===== src/rtl/x_ramd_pkg.sv =====
// x_ramd_pkg: shared FSM type, mode names and helper functions for the x_ramd_param RAM
package x_ramd_pkg;

    typedef enum logic {CLR, RUN} state_t;

    localparam string MODE_RF = "READ_FIRST";
    localparam string MODE_WF = "WRITE_FIRST";

    // widest word the parity helper can fold
    localparam int PAR_MAX = 1024;

    function automatic int clog2(input int n);
        int r = 0;
        while ((1 << r) < n) r++;
        return r;
    endfunction

    // even parity: the extra bit makes the total number of ones even
    function automatic logic even_par(input logic [PAR_MAX-1:0] d);
        return ^d;
    endfunction

endpackage


===== src/rtl/x_ramd_clr_seq.sv =====
// x_ramd_clr_seq: post-reset clear sequencer that walks every address once to reload INIT
module x_ramd_clr_seq import x_ramd_pkg::*; #(
    parameter int AW = 5
) (
    input  logic          i_clk,
    input  logic          i_rst_n,
    output logic          o_busy,
    output logic          o_clr_we,
    output logic [AW-1:0] o_clr_adr
);

    state_t        r_state;
    state_t        w_state_nx;
    logic [AW-1:0] r_ptr;

    // state and pointer; reset always restarts the clear from word 0
    always_ff @(posedge i_clk) begin
        if (!i_rst_n) begin
            r_state <= CLR;
            r_ptr   <= '0;
        end else begin
            r_state <= w_state_nx;
            if (o_clr_we) r_ptr <= r_ptr + 1'b1;
        end
    end

    // leave CLR on the edge that writes the last word; strobe every CLR cycle
    always_comb begin
        w_state_nx = (r_state == CLR && &r_ptr) ? RUN : r_state;
        o_busy     = r_state == CLR;
        o_clr_we   = r_state == CLR;
        o_clr_adr  = r_ptr;
    end

endmodule


===== src/rtl/x_ramd_param.sv =====
// x_ramd_param: parametrised dual-port LUT RAM with INIT reload on reset; optional parity via X_RAMD_PARITY_EN
module x_ramd_param import x_ramd_pkg::*; #(
    parameter int                     WIDTH      = 1,
    parameter int                     DEPTH      = 32,
    parameter logic [WIDTH*DEPTH-1:0] INIT       = '0,
    parameter int                     OUT_REG    = 0,
    parameter string                  WRITE_MODE = MODE_RF,
    localparam int                    AW         = clog2(DEPTH)
) (
    input  logic             CLK,
    input  logic             RST,
    input  logic             WE,
    input  logic [AW-1:0]    WADR,
    input  logic [WIDTH-1:0] I,
    input  logic             RE,
    input  logic [AW-1:0]    RADR,
    output logic [WIDTH-1:0] O,
`ifdef X_RAMD_PARITY_EN
    input  logic             ERR_INJ,
    output logic             PERR,
`endif
    output logic             BUSY
);

`ifdef X_RAMD_PARITY_EN
    localparam int DW = WIDTH + 1;
`else
    localparam int DW = WIDTH;
`endif

    if (DEPTH < 2 || (DEPTH & (DEPTH - 1)) != 0) begin : g_bad_depth
        $fatal(1, "x_ramd_param: DEPTH must be a power of 2 and at least 2");
    end
    if (WRITE_MODE != MODE_RF && WRITE_MODE != MODE_WF) begin : g_bad_mode
        $fatal(1, "x_ramd_param: WRITE_MODE must be READ_FIRST or WRITE_FIRST");
    end
`ifdef X_RAMD_PARITY_EN
    if (WIDTH > PAR_MAX) begin : g_bad_width
        $fatal(1, "x_ramd_param: WIDTH too large for parity");
    end
`endif

    logic             w_busy;
    logic             w_clr_we;
    logic [AW-1:0]    w_clr_adr;
    logic [WIDTH-1:0] w_init_word;
    logic [DW-1:0]    w_wr_ent;
    logic [DW-1:0]    w_init_ent;
    logic [DW-1:0]    w_rd_ent;
    logic [DW-1:0]    w_out;
    logic [DW-1:0]    r_mem [DEPTH];

    x_ramd_clr_seq #(.AW(AW)) u_clr (
        .i_clk     (CLK),
        .i_rst_n   (RST),
        .o_busy    (w_busy),
        .o_clr_we  (w_clr_we),
        .o_clr_adr (w_clr_adr)
    );

    assign w_init_word = INIT[int'(w_clr_adr) * WIDTH +: WIDTH];

`ifdef X_RAMD_PARITY_EN
    assign w_wr_ent   = {even_par(PAR_MAX'(I)) ^ ERR_INJ, I};
    assign w_init_ent = {even_par(PAR_MAX'(w_init_word)), w_init_word};
    assign PERR       = even_par(PAR_MAX'(w_out[WIDTH-1:0])) != w_out[WIDTH];
`else
    assign w_wr_ent   = I;
    assign w_init_ent = w_init_word;
`endif

    // clear has priority; user writes land only out of reset and in RUN
    always_ff @(posedge CLK) begin
        if (RST && w_clr_we) r_mem[w_clr_adr] <= w_init_ent;
        else if (RST && WE && !w_busy) r_mem[WADR] <= w_wr_ent;
    end

    assign w_rd_ent = r_mem[RADR];

    if (OUT_REG != 0) begin : g_reg
        localparam bit WF = WRITE_MODE == MODE_WF;
        logic [DW-1:0] r_out;
        // registered read, zero through reset and clear; WRITE_FIRST forwards colliding write data
        always_ff @(posedge CLK) begin
            if (!RST || w_busy) r_out <= '0;
            else if (RE) r_out <= (WF && WE && WADR == RADR) ? w_wr_ent : w_rd_ent;
        end
        assign w_out = r_out;
    end else begin : g_async
        logic w_unused_re;
        assign w_unused_re = RE;
        assign w_out       = w_busy ? '0 : w_rd_ent;
    end

    assign O    = w_out[WIDTH-1:0];
    assign BUSY = w_busy;

endmodule


===== config.mk =====
export PLATFORM = ihp-sg13g2
export DESIGN_NAME = x_ramd_param
export DESIGN_NICKNAME = d
export VERILOG_FILES = /design/src/rtl/x_ramd_pkg.sv /design/src/rtl/x_ramd_clr_seq.sv /design/src/rtl/x_ramd_param.sv
export SDC_FILE = /design/constraint.sdc
export NUM_CORES = 1
export LEC_CHECK = 0
export BUFFER_PORTS_ARGS = -buffer_cell sg13g2_buf_4
export CAP_MARGIN = 30
export CORE_ASPECT_RATIO = 0.8
export CORE_MARGIN = 20
export CORE_UTILIZATION = 35
export CTS_BUF_LIST = sg13g2_buf_16
export CTS_CLUSTER_SIZE = 6
export DETAILED_ROUTE_END_ITERATION = 8
export GPL_ROUTABILITY_DRIVEN = 0
export GPL_TIMING_DRIVEN = 0
export PLACE_DENSITY = 0.5
export SLEW_MARGIN = 20
export SYNTH_ARGS = -nofsm -noshare
export SYNTH_HDL_FRONTEND = slang
export SYNTH_SLANG_ARGS = --single-unit

===== constraint.sdc =====
create_clock -name CLK -period 1.37 [get_ports CLK]
set_input_delay 0.3425 -clock CLK [delete_from_list [all_inputs] [get_ports CLK]]
set_output_delay 0.3425 -clock CLK [all_outputs]
set_load 0.005 [all_outputs]

# Yosys cells after proc, flatten, opt, wreduce, memory -nomap -nowiden
# Memory sizes are Yosys's and may differ from the RTL's.
# Cells that the tools add are included.
word_totals:
  memories: 1
  in_bits: 15
  mem_bits_rw: 32
  word_cells: 21
  register_bits: 6
classes:
  n_shift: 1
  bitwise_logic: 1
  add_sub_neg: 1
  n_reduce_logical: 6
  mux: 9
mem_list:
  columns: ["memory", "depth", "word_bits", "rd", "rd_clocked_by_memory_dff", "wr", "line_no", "text"]
  rows:
  - ["r_mem", 32, 1, 1, 0, 1, "x_ramd_param.sv:51", "logic [DW-1:0] r_mem [DEPTH];"]
ops:
  columns: ["cell", "n"]
  rows:
  - ["$shiftx 32x6->1 const A", 1]
  - ["$mux 1", 8]
  - ["$add 5x1->5 const B", 1]
  - ["$mux 5", 1]
  - ["$reduce_and 5->1", 1]
  - ["$logic_and 1x1->1", 4]
  - ["$not 1->1", 1]
  - ["$reduce_or 1->1", 1]

# Logic depth before layout (Yosys ltp)
# Gate-level depths: netlist (run 1).
logic_depth:
  depth_word: 7
  mapped_depth: 8
  mapped_depth_nobuf: 5

# By module
# A second synthesis (run 1) with hierarchy kept.
hier_totals:
  cells_unflattened: 210
  area_unflattened_um2: 3962.5
modules_own_cells:
  columns: ["mod", "area_each_um2", "cells_per_inst", "seq_area_each_um2", "n_inst"]
  rows:
  - ["x_ramd_param", 3447.2, 181, 1567.6, 1]
  - ["x_ramd_clr_seq", 515.3, 29, 293.9, 1]

# Worst setup path before layout (run 1)
# Ideal clock, no wire load.
synth_timing:
  path_kind: "in2out"
  from: "in RADR[1]"
  to: "out O"
  slack_ns: -0.013
  n_path_buf: 1
  t_arrival_ns: 1.040
  stages: 6
  cell_sequence: "buf_1 > mux4_1 > nor2b_1 > a21oi_1 > and3_1 > a221oi_1"
synth_via:
  elab_chain_len: 2
synth_rtl:
  columns: ["item", "line_no", "text"]
  rows:
  - ["start: declaration", "x_ramd_param.sv:16", "input logic [AW-1:0] RADR,"]
  - ["$mem_v2 32x1", null, null]
  - ["$mux 1", "x_ramd_param.sv:92", "assign w_out = w_busy ? '0 : w_rd_ent;"]
  - ["end: declaration", "x_ramd_param.sv:17", "output logic [WIDTH-1:0] O,"]
# No other way between the ends.

# Final worst setup path (run 1)
layout_timing:
  from: "in RADR[2]"
  to: "out O"
# Same word-level chain as after synthesis.

==> flow_metrics.env, run 1 <==
export IMPL_outcome="finished with violations"
export IMPL_violations="negative setup slack"
export IMPL_path_class="primary input to output pin"
export IMPL_overflow=0
export IMPL_worstHoldPathCells=2
export IMPL_crit_chain="buf_16, buf_16, mux2_1, nor3_2, nor4_2, a22oi_1, a221oi_1, buf_4"
export IMPL_max_freq_mhz=668
export IMPL_cap_violations=0
export IMPL_worst_slew_pin_transition_ps=211
export IMPL_rows=24
export IMPL_netlist_area_leader_share=0.476
export IMPL_path_max_fanout=6
export IMPL_pin_count=17
export IMPL_vdd_drop_max_mv=5.62
export IMPL_start_util=0.367
export IMPL_min_delay_worst_endpoint="u_clr.o_clr_adr[0]"
export IMPL_finClkSkew_ps=2.51
export IMPL_nets=301
export IMPL_leakage_nw=373
export IMPL_root_buffer="buf_16"
export IMPL_hold_start="u_clr.o_clr_adr[0]"
export IMPL_synth_seq_area_share=0.476
export IMPL_setup_tns_final_ps=-127
export IMPL_post_route_min_period_ps=1500
export IMPL_grt_max_degree=9
export IMPL_groute_usage_overall=0.0490
export IMPL_tap_cells=0
export IMPL_vias=1508
export IMPL_wl_per_cell_um=24.7
export IMPL_die_area_um2=21300
export IMPL_avgSynthCellArea_um2=19.7
export IMPL_worstRegToRegCells=9
export IMPL_design_core_area_um2=10700
export IMPL_p_per_area_nw_per_um2=569
export IMPL_crit_slowest_cell="a221oi_1"
export IMPL_grt_pass1_wl_mm=11.0
export IMPL_p_total_mw=3.02
export IMPL_dp_cells=255
export IMPL_clock_latency_ps=160
export IMPL_drt_iter0_markers=60
export IMPL_final_cell_area_um2=5300
export IMPL_regArea_um2=1860
export IMPL_ys_types=31
export IMPL_htreeDepth=3
export IMPL_rrSetupSlack_ps=70
export IMPL_start_kind="primary input"
export IMPL_place_area_um2=4410
export IMPL_clock_sinks=38
export IMPL_setup_ws_ps=-127
export IMPL_min_period_over_period=1.09
export IMPL_required_ps=1030
export IMPL_die_w_um=158
export IMPL_port_buffers=12
export IMPL_cts_clk_slew_worst_paths_ps=20
export IMPL_n_antenna_cell=0
export IMPL_synth_top_area_cell="dfrbpq_1"
export IMPL_cts_tree="built"
export IMPL_cpPeakStageDelay_ps=180
export IMPL_hold_buffers=0
export IMPL_num_fill_cells=608
export IMPL_avgViaCountPerCell=5.27
export IMPL_final_layout_size_suffix_gt1_frac=0.241
export IMPL_path_common_cell="buf_16"
export IMPL_hpwl_mm=5.19
export IMPL_synthCells=199
export IMPL_yosysWarningCount=1
export IMPL_rr_startpoint="u_clr.r_state"
export IMPL_ys_flop_type="dfrbpq_1"
export IMPL_syn_to_final_growth_pct=35.5
export IMPL_ant_nets=0
export IMPL_crit_path_end_kind="output pin"
export IMPL_ys_ff_latch=38
export IMPL_final_hold_viol_count=0
export IMPL_relSlewSlack=0.916
export IMPL_multi_input_area_um2=1940
export IMPL_synthTopCellsByArea="dfrbpq_1, mux2_1, mux4_1"
export IMPL_drt_pass1_iterations=4
export IMPL_slew_violations=0
export IMPL_die_y_um=135
export IMPL_drc=0
export IMPL_setup_viol=1
export IMPL_timing_rr_end="r_mem[14]"
export IMPL_hp_class="register to register"
export IMPL_layout_common_cells="dfrbpq_1, tiehi, mux2_1"
export IMPL_rsz0062_at_grt="true"
export IMPL_cts_buffer_depth=2
export IMPL_drv_fanout=0
export IMPL_syn_area_um2=3910
export IMPL_grt_pass1_vias=1721
export IMPL_fin_cells=286
export IMPL_routed_wl_mm=7.05
export IMPL_cts_made_buffers=9
export IMPL_antenna_found_initial=0
export IMPL_crit_arrival_ps=1150
==> power breakdown <==
part,internal (mW),switching [mW]
registers,1.52,0.00605
clock network,0.956,0.361
logic,0.104,0.0724
==> layer usage <==
| metal | routed length (µm) | vias up | part of all wire | track usage |
|---|---|---|---|---|
| Metal4 | 17 | 0 | 0.0024 | 0 |
| Metal1 | - | 849 | - | - |
| Metal5 | 0 | - | 0 | 0 |
| Metal3 | 3410 | 8 | 0.48 | 0.0871 |
| Metal2 | 3630 | 651 | 0.51 | 0.111 |
==> layout make-up <==
type                            instances  area share
Timing Repair Buffer                   40       0.107
Tie cell                               38      0.0520
Buffer                                 10      0.0390
Multi-Input combinational cell        143       0.366
Sequential cell                        38       0.351
Clock buffer                            9      0.0770
Inverter                                6     0.00650
Clock inverter                          2     0.00205
==> registers in the layout, indices dropped and copies added (netlist names) <==
name             cells
u_clr.o_clr_adr      5
r_mem               32
u_clr.r_state        1
==> critical path: cells and delay by family <==
family / cells / cell delay, ps
muxes: 1 / 140
and+or+nand+nor: 2 / 150
AOI/OAI and AO/OA: 2 / 260
buffers and inverters: 3 / 260
==> how the worst max path moves through the flow <==
stage | startpoint | end | slack (ps) | depth (start not counted)
finish | RADR[2] | O | -130 | 8
floorplan | RADR[2] | O | 20 | 6
global placement | RADR[1] | O | -240 | 7
CTS | RADR[2] | O | -140 | 8
detailed placement | RADR[2] | O | -420 | 8
global route | RADR[2] | O | -170 | 7
==> cells in the mapped netlist, types with 4 or more instances <==
cell      number
nor2_1        21
dfrbpq_1      38
nand2_1       20
inv_1          6
nor2_2         5
nor2b_1        5
mux2_1        35
buf_1          4
mux2_2         7
mux4_1         7
nand2b_1      12
==> through the flow <==
step,hold WS (ps),util,setup slack [ps]
6_report,313,0.497,-127
3_5_place_dp,309,0.413,-424
2_1_floorplan,286,-,18.0
3_3_place_gp,306,0.409,-243
4_1_cts,314,0.484,-140
5_1_grt,321,0.497,-167
==> cell families after synthesis <==
logic type,Yosys count,share of synthesized area
compound gates,7,0.0181
other cells,1,0.00185
flops,38,0.476
mux,49,0.266
buf+inv,17,0.0399
xor+xnor,4,0.0148
simple gates,83,0.184
==> repair_timing <==
action                                  CTS  global route
endpoints found under the setup margin   33            32
setup buffers                            11            11
pin swaps                                 9             8
gates resized for setup                  30            11
Power figures use the tool's default switching activity.
==> inputs of run 2 (changes only) <==
- ABC_AREA: default -> 1
==> run 2 against run 1 <==
Power is 1.1% higher; critical path type unchanged; sequential power is essentially flat; area after synthesis fell by 0.32%; core utilization is 1.1 points higher; the run still ends with negative setup slack unresolved; first-iteration DRC count is 8.3% lower; register-to-register slack gained 30 ps.
==> flow_metrics.env, run 2 <==
export IMPL_outcome="finished with violations"
export IMPL_violations="negative setup slack"
export IMPL_root_buffer="buf_16"
export IMPL_grt_pass1_vias=1958
export IMPL_post_route_min_period_ps=1410
export IMPL_vdd_drop_max_mv=8.69
export IMPL_fin_cells=372
export IMPL_syn_to_final_growth_pct=38.9
export IMPL_drt_iter0_markers=55
export IMPL_leakage_nw=358
export IMPL_n_antenna_cell=0
export IMPL_final_hold_viol_count=0
export IMPL_die_area_um2=21200
export IMPL_path_max_fanout=3
export IMPL_setup_viol=1
export IMPL_die_y_um=134
export IMPL_p_per_area_nw_per_um2=563
export IMPL_setup_ws_ps=-44.9
export IMPL_max_freq_mhz=707
export IMPL_ys_flop_type="dfrbpq_1"
export IMPL_port_buffers=13
export IMPL_syn_area_um2=3900
export IMPL_layout_common_cells="nand2_1, tiehi, dfrbpq_1"
export IMPL_avgSynthCellArea_um2=13.6
export IMPL_cts_buffer_depth=2
export IMPL_yosysMostFrequentCell="nand2_1"
export IMPL_start_util=0.366
export IMPL_cap_violations=0
export IMPL_wl_metal2_mm=4.12
export IMPL_clock_sinks=38
export IMPL_overflow=0
export IMPL_vias=1858
export IMPL_metal4_length_um=54
export IMPL_crit_arrival_ps=1070
export IMPL_final_layout_size_suffix_gt1_frac=0.242
export IMPL_htreeDepth=3
export IMPL_drc=0
export IMPL_cts_made_buffers=9
export IMPL_antenna_found_initial=0
export IMPL_hp_class="register to register"
export IMPL_largest_reg_flops=32
export IMPL_rsz0062_at_grt="true"
export IMPL_place_ws_ps=-344
export IMPL_hold_ws_ps=283
export IMPL_synth_top_area_cell="dfrbpq_1"
export IMPL_dr_wl_metal3_mm=3.55
export IMPL_final_common_cell="nand2_1"
export IMPL_path_class="primary input to output pin"
export IMPL_synthTopCellsByArea="dfrbpq_1, nand2_1, o21ai_1"
export IMPL_nets=387
export IMPL_routed_wl_mm=7.73
export IMPL_design_core_area_um2=10700
export IMPL_hpwl_mm=5.63
export IMPL_yosysWarningCount=1
export IMPL_avgViaCountPerCell=4.99
export IMPL_start_kind="primary input"
export IMPL_top_register="r_mem"
export IMPL_synth_seq_area_share=0.477
export IMPL_min_period_over_period=1.03
export IMPL_drt_pass1_iterations=4
export IMPL_netlist_area_leader_share=0.477
export IMPL_clock_latency_ps=160
export IMPL_synthCells=286
export IMPL_rows=24
export IMPL_ys_top_cells_by_count="nand2_1, dfrbpq_1, o21ai_1"
export IMPL_drv_fanout=0
export IMPL_relSlewSlack=0.913
export IMPL_required_ps=1030
export IMPL_pin_count=17
export IMPL_ant_nets=0
export IMPL_worst_slew_pin_transition_ps=217
export IMPL_ys_ff_latch=38
export IMPL_finClkSkew_ps=1.85
export IMPL_num_fill_cells=651
export IMPL_dp_cells=344
export IMPL_grt_pass1_wl_mm=12.2
export IMPL_tap_cells=0
export IMPL_cts_clk_slew_worst_paths_ps=20
export IMPL_crit_path_end_kind="output pin"
export IMPL_cts_tree="built"
export IMPL_slew_violations=0
export IMPL_ys_types=19
export IMPL_groute_usage_overall=0.0530
export IMPL_grt_max_degree=9
export IMPL_die_w_um=158
export IMPL_wl_per_cell_um=20.8
-- run 2: metal layers --
| layer | track usage | share of wire | up-vias |
|---|---|---|---|
| Metal5 | 0 | 0 | - |
| Metal4 | 0 | 0.0070 | 0 |
| Metal3 | 0.0918 | 0.46 | 12 |
| Metal2 | 0.123 | 0.53 | 773 |
| Metal1 | - | - | 1073 |
-- run 2: worst paths after layout --
check	from	depth (start not counted)	slack [ps]	endpoint
max	RADR[2]	11	-40	O
min	r_mem[19]	2	280	r_mem[19]
max reg2reg	u_clr.r_state	8	100	r_mem[4]
min reg2reg	r_mem[19]	2	280	r_mem[19]
-- run 2: metrics by stage --
stage          TNS, ps   util  area, µm²  power [mW]
2_1_floorplan        0      -       4170        1.61
3_3_place_gp     -2890  0.409       4360        1.65
3_5_place_dp     -8330  0.414       4420        1.66
4_1_cts          -39.0  0.489       5210        3.05
5_1_grt           -122  0.508       5420        3.13
6_report         -44.9  0.508       5420        3.05
-- run 2: area by class of cell --
class                   count  area (µm²)  area share
multi-input cells         209        1840       0.340
flip-flops and latches     38        1860       0.344
plain buffers               9         214      0.0395
clock inverters             2        10.9     0.00201
tie cells                  38         276      0.0509
repair buffers             38         624       0.115
clock buffers               9         408      0.0753
inverters                  29         180      0.0331
-- run 2: critical path, stage by stage --
cell and delay (ps):
buf_16 60, inv_8 20, buf_16 70, buf_2 80, nand2b_1 40, nand3_1 70, nand3_1 50, nand3_1 90
nand3_1 50, nor2b_2 120, buf_8 80
-- run 2: repair_timing --
item | in CTS | in global routing
gates cloned | 0 | 0
endpoints found under the hold margin | 0 | 0
pin swaps | 15 | 19
gates resized for setup | 41 | 21
endpoints found under the setup margin | 33 | 33
hold buffers | 0 | 0
setup buffers | 7 | 10
-- run 2: power breakdown --
group          internal [mW]  total, mW  switching, mW
clock network          0.957       1.34          0.378
registers               1.51       1.52        0.00287
logic                  0.100      0.198         0.0975
total                   2.57       3.05          0.478
-- run 2: cells by family (layout without fill, tap and decap cells) --
| logic type | after synthesis | after routing | share of synthesized area |
|---|---|---|---|
| AO/OA/AOI/OAI | 44 | 44 | 0.105 |
| buffers and inverters | 38 | 87 | 0.0679 |
| flip-flops | 38 | 38 | 0.477 |
| other | 1 | 38 | 0.00186 |
| AND/OR/NAND/NOR | 165 | 165 | 0.348 |
==> inputs of run 3 (changes only) <==
==> constraint.sdc (replaced) <==
create_clock -name CLK -period 1.37 [get_ports CLK]
set_input_delay 0.3425 -clock CLK [delete_from_list [all_inputs] [get_ports CLK]]
set_output_delay 0.3425 -clock CLK [all_outputs]
set_load 0.05 [all_outputs]
==> run 3 against run 2 <==
The run still ends with negative setup slack unresolved; global-route usage hardly changed; core utilization up 0.34 points; largest cell class unchanged; sequential power is essentially flat; critical path type unchanged; combinational power up 4%.
==> flow_metrics.env, run 3 (synthesized netlist as in run 2, its figures left out) <==
export IMPL_cts_buffer_depth=2
export IMPL_dp_cells=344
export IMPL_sequentialPowerShare=0.496
export IMPL_sw_frac_of_total=0.157
export IMPL_num_fill_cells=625
export IMPL_crit_arrival_ps=1110
export IMPL_grt_pass1_vias=1939
export IMPL_layout_common_cells="nand2_1, tiehi, dfrbpq_1"
export IMPL_outcome="finished with violations"
export IMPL_clock_latency_ps=160
export IMPL_cpPeakStageDelay_ps=110
export IMPL_min_period_over_period=1.06
export IMPL_hold_buffers=0
export IMPL_rsz0062_at_grt="true"
export IMPL_start_kind="primary input"
export IMPL_place_ws_ps=-338
export IMPL_worst_slew_pin_transition_ps=198
export IMPL_vdd_drop_max_mv=12.5
export IMPL_routed_wl_mm=7.83
export IMPL_required_ps=1030
export IMPL_die_w_um=158
export IMPL_p_comb_frac=0.067
export IMPL_root_buffer="buf_16"
export IMPL_final_common_cell="nand2_1"
export IMPL_crit_slowest_cell="nand3_1"
export IMPL_antenna_found_initial=0
export IMPL_tap_cells=0
export IMPL_syn_to_final_growth_pct=39.9
export IMPL_drt_pass1_iterations=4
export IMPL_drc=0
export IMPL_max_freq_mhz=686
export IMPL_path_class="primary input to output pin"
export IMPL_fin_cells=373
export IMPL_multi_input_area_um2=1830
export IMPL_start_util=0.366
export IMPL_path_max_fanout=3
export IMPL_post_route_min_period_ps=1460
export IMPL_hpwl_mm=5.57
export IMPL_final_hold_viol_count=0
export IMPL_grt_pass1_wl_mm=12.1
export IMPL_power_internal_mw=2.58
export IMPL_drv_fanout=0
export IMPL_ant_nets=0
export IMPL_die_area_um2=21200
export IMPL_port_buffers=13
export IMPL_final_layout_size_suffix_gt1_frac=0.228
export IMPL_clock_sinks=38
export IMPL_overflow=0
export IMPL_wl_per_cell_um=21.0
export IMPL_htreeDepth=3
export IMPL_leakage_nw=363
export IMPL_setup_viol=1
export IMPL_p_per_area_nw_per_um2=561
export IMPL_cts_clk_slew_worst_paths_ps=20
export IMPL_avgViaCountPerCell=5.08
export IMPL_hold_ws_ps=284
export IMPL_relSlewSlack=0.921
export IMPL_nets=388
export IMPL_p_total_mw=3.06
export IMPL_drt_iter0_markers=71
export IMPL_clkPwrFrac=0.437
export IMPL_n_antenna_cell=0
export IMPL_design_core_area_um2=10700
export IMPL_crit_chain="buf_16, inv_8, buf_1, nor2b_1, nand2_1, nand3_1, nand3_1, nand3_1, nand2_2, nor2b_2, buf_8"
export IMPL_path_common_cell="nand3_1"
export IMPL_cap_violations=0
export IMPL_setup_tns_final_ps=-87.3
export IMPL_slew_violations=0
export IMPL_violations="negative setup slack"
export IMPL_setup_ws_ps=-87.3
export IMPL_top_register="r_mem"
export IMPL_p_sw_mw=0.481
export IMPL_rows=24
export IMPL_largest_reg_flops=32
export IMPL_vias=1896
export IMPL_pin_count=17
export IMPL_grt_max_degree=9
export IMPL_finClkSkew_ps=3.87
export IMPL_hp_class="register to register"
export IMPL_cts_made_buffers=9
export IMPL_regArea_um2=1860
export IMPL_cts_tree="built"
export IMPL_crit_path_end_kind="output pin"
export IMPL_groute_usage_overall=0.0534
export IMPL_die_y_um=134
## run 3: changes by cell type in the layout (fill, tap and decap cells not counted), sizes merged
cell | previous run | this run
buf | 56 | 57
## run 3: timing repair
action                                  in CTS  in global routing
pin swaps                                   15                  9
endpoints found under the setup margin      33                 33
resized for setup                           35                 19
setup buffers                                9                  9
## run 3: final cells by class
| class | count | area share |
|---|---|---|
| Sequential cell | 38 | 0.342 |
| Multi-Input combinational cell | 209 | 0.335 |
| Timing Repair Buffer | 39 | 0.118 |
| Clock buffer | 9 | 0.0748 |
| Tie cell | 38 | 0.0505 |
| Buffer | 9 | 0.0432 |
| Inverter | 29 | 0.0353 |
| Clock inverter | 2 | 0.00200 |
## run 3: power by group through the flow
stage	clock, mW	combinational, mW	sequential [mW]
after floorplan	0	0.0843	1.53
after global placement	0	0.129	1.53
after detailed placement	0	0.132	1.53
after CTS	1.36	0.186	1.52
after global routing	1.41	0.225	1.52
final	1.34	0.206	1.52
## run 3: per-layer routing
metal | wire length, µm | vias up | track usage
Metal1 | - | 1073 | -
Metal3 | 3640 | 24 | 0.0906
Metal4 | 195 | 2 | 0
Metal5 | 7 | - | 0
Metal2 | 3990 | 797 | 0.127
## run 3: worst paths after layout
kind | cells past startpoint | slack [ps] | to | startpoint
max | 11 | -90 | O | RADR[2]
max reg2reg | 9 | 90 | r_mem[1] | u_clr.r_state
min | 2 | 280 | r_mem[3] | r_mem[3]
min reg2reg | 2 | 280 | r_mem[3] | r_mem[3]
## run 3: metrics by stage
step	instance area (µm²)	utilization
2_1_floorplan	4180	-
4_1_cts	5260	0.493
6_report	5460	0.511
3_3_place_gp	4370	0.410
5_1_grt	5460	0.511
3_5_place_dp	4430	0.415
## run 3: worst max-delay path: cells and delay by family
family	cells	cell delay, ps
buffers and inverters	4	260
and+or+nand+nor	7	520
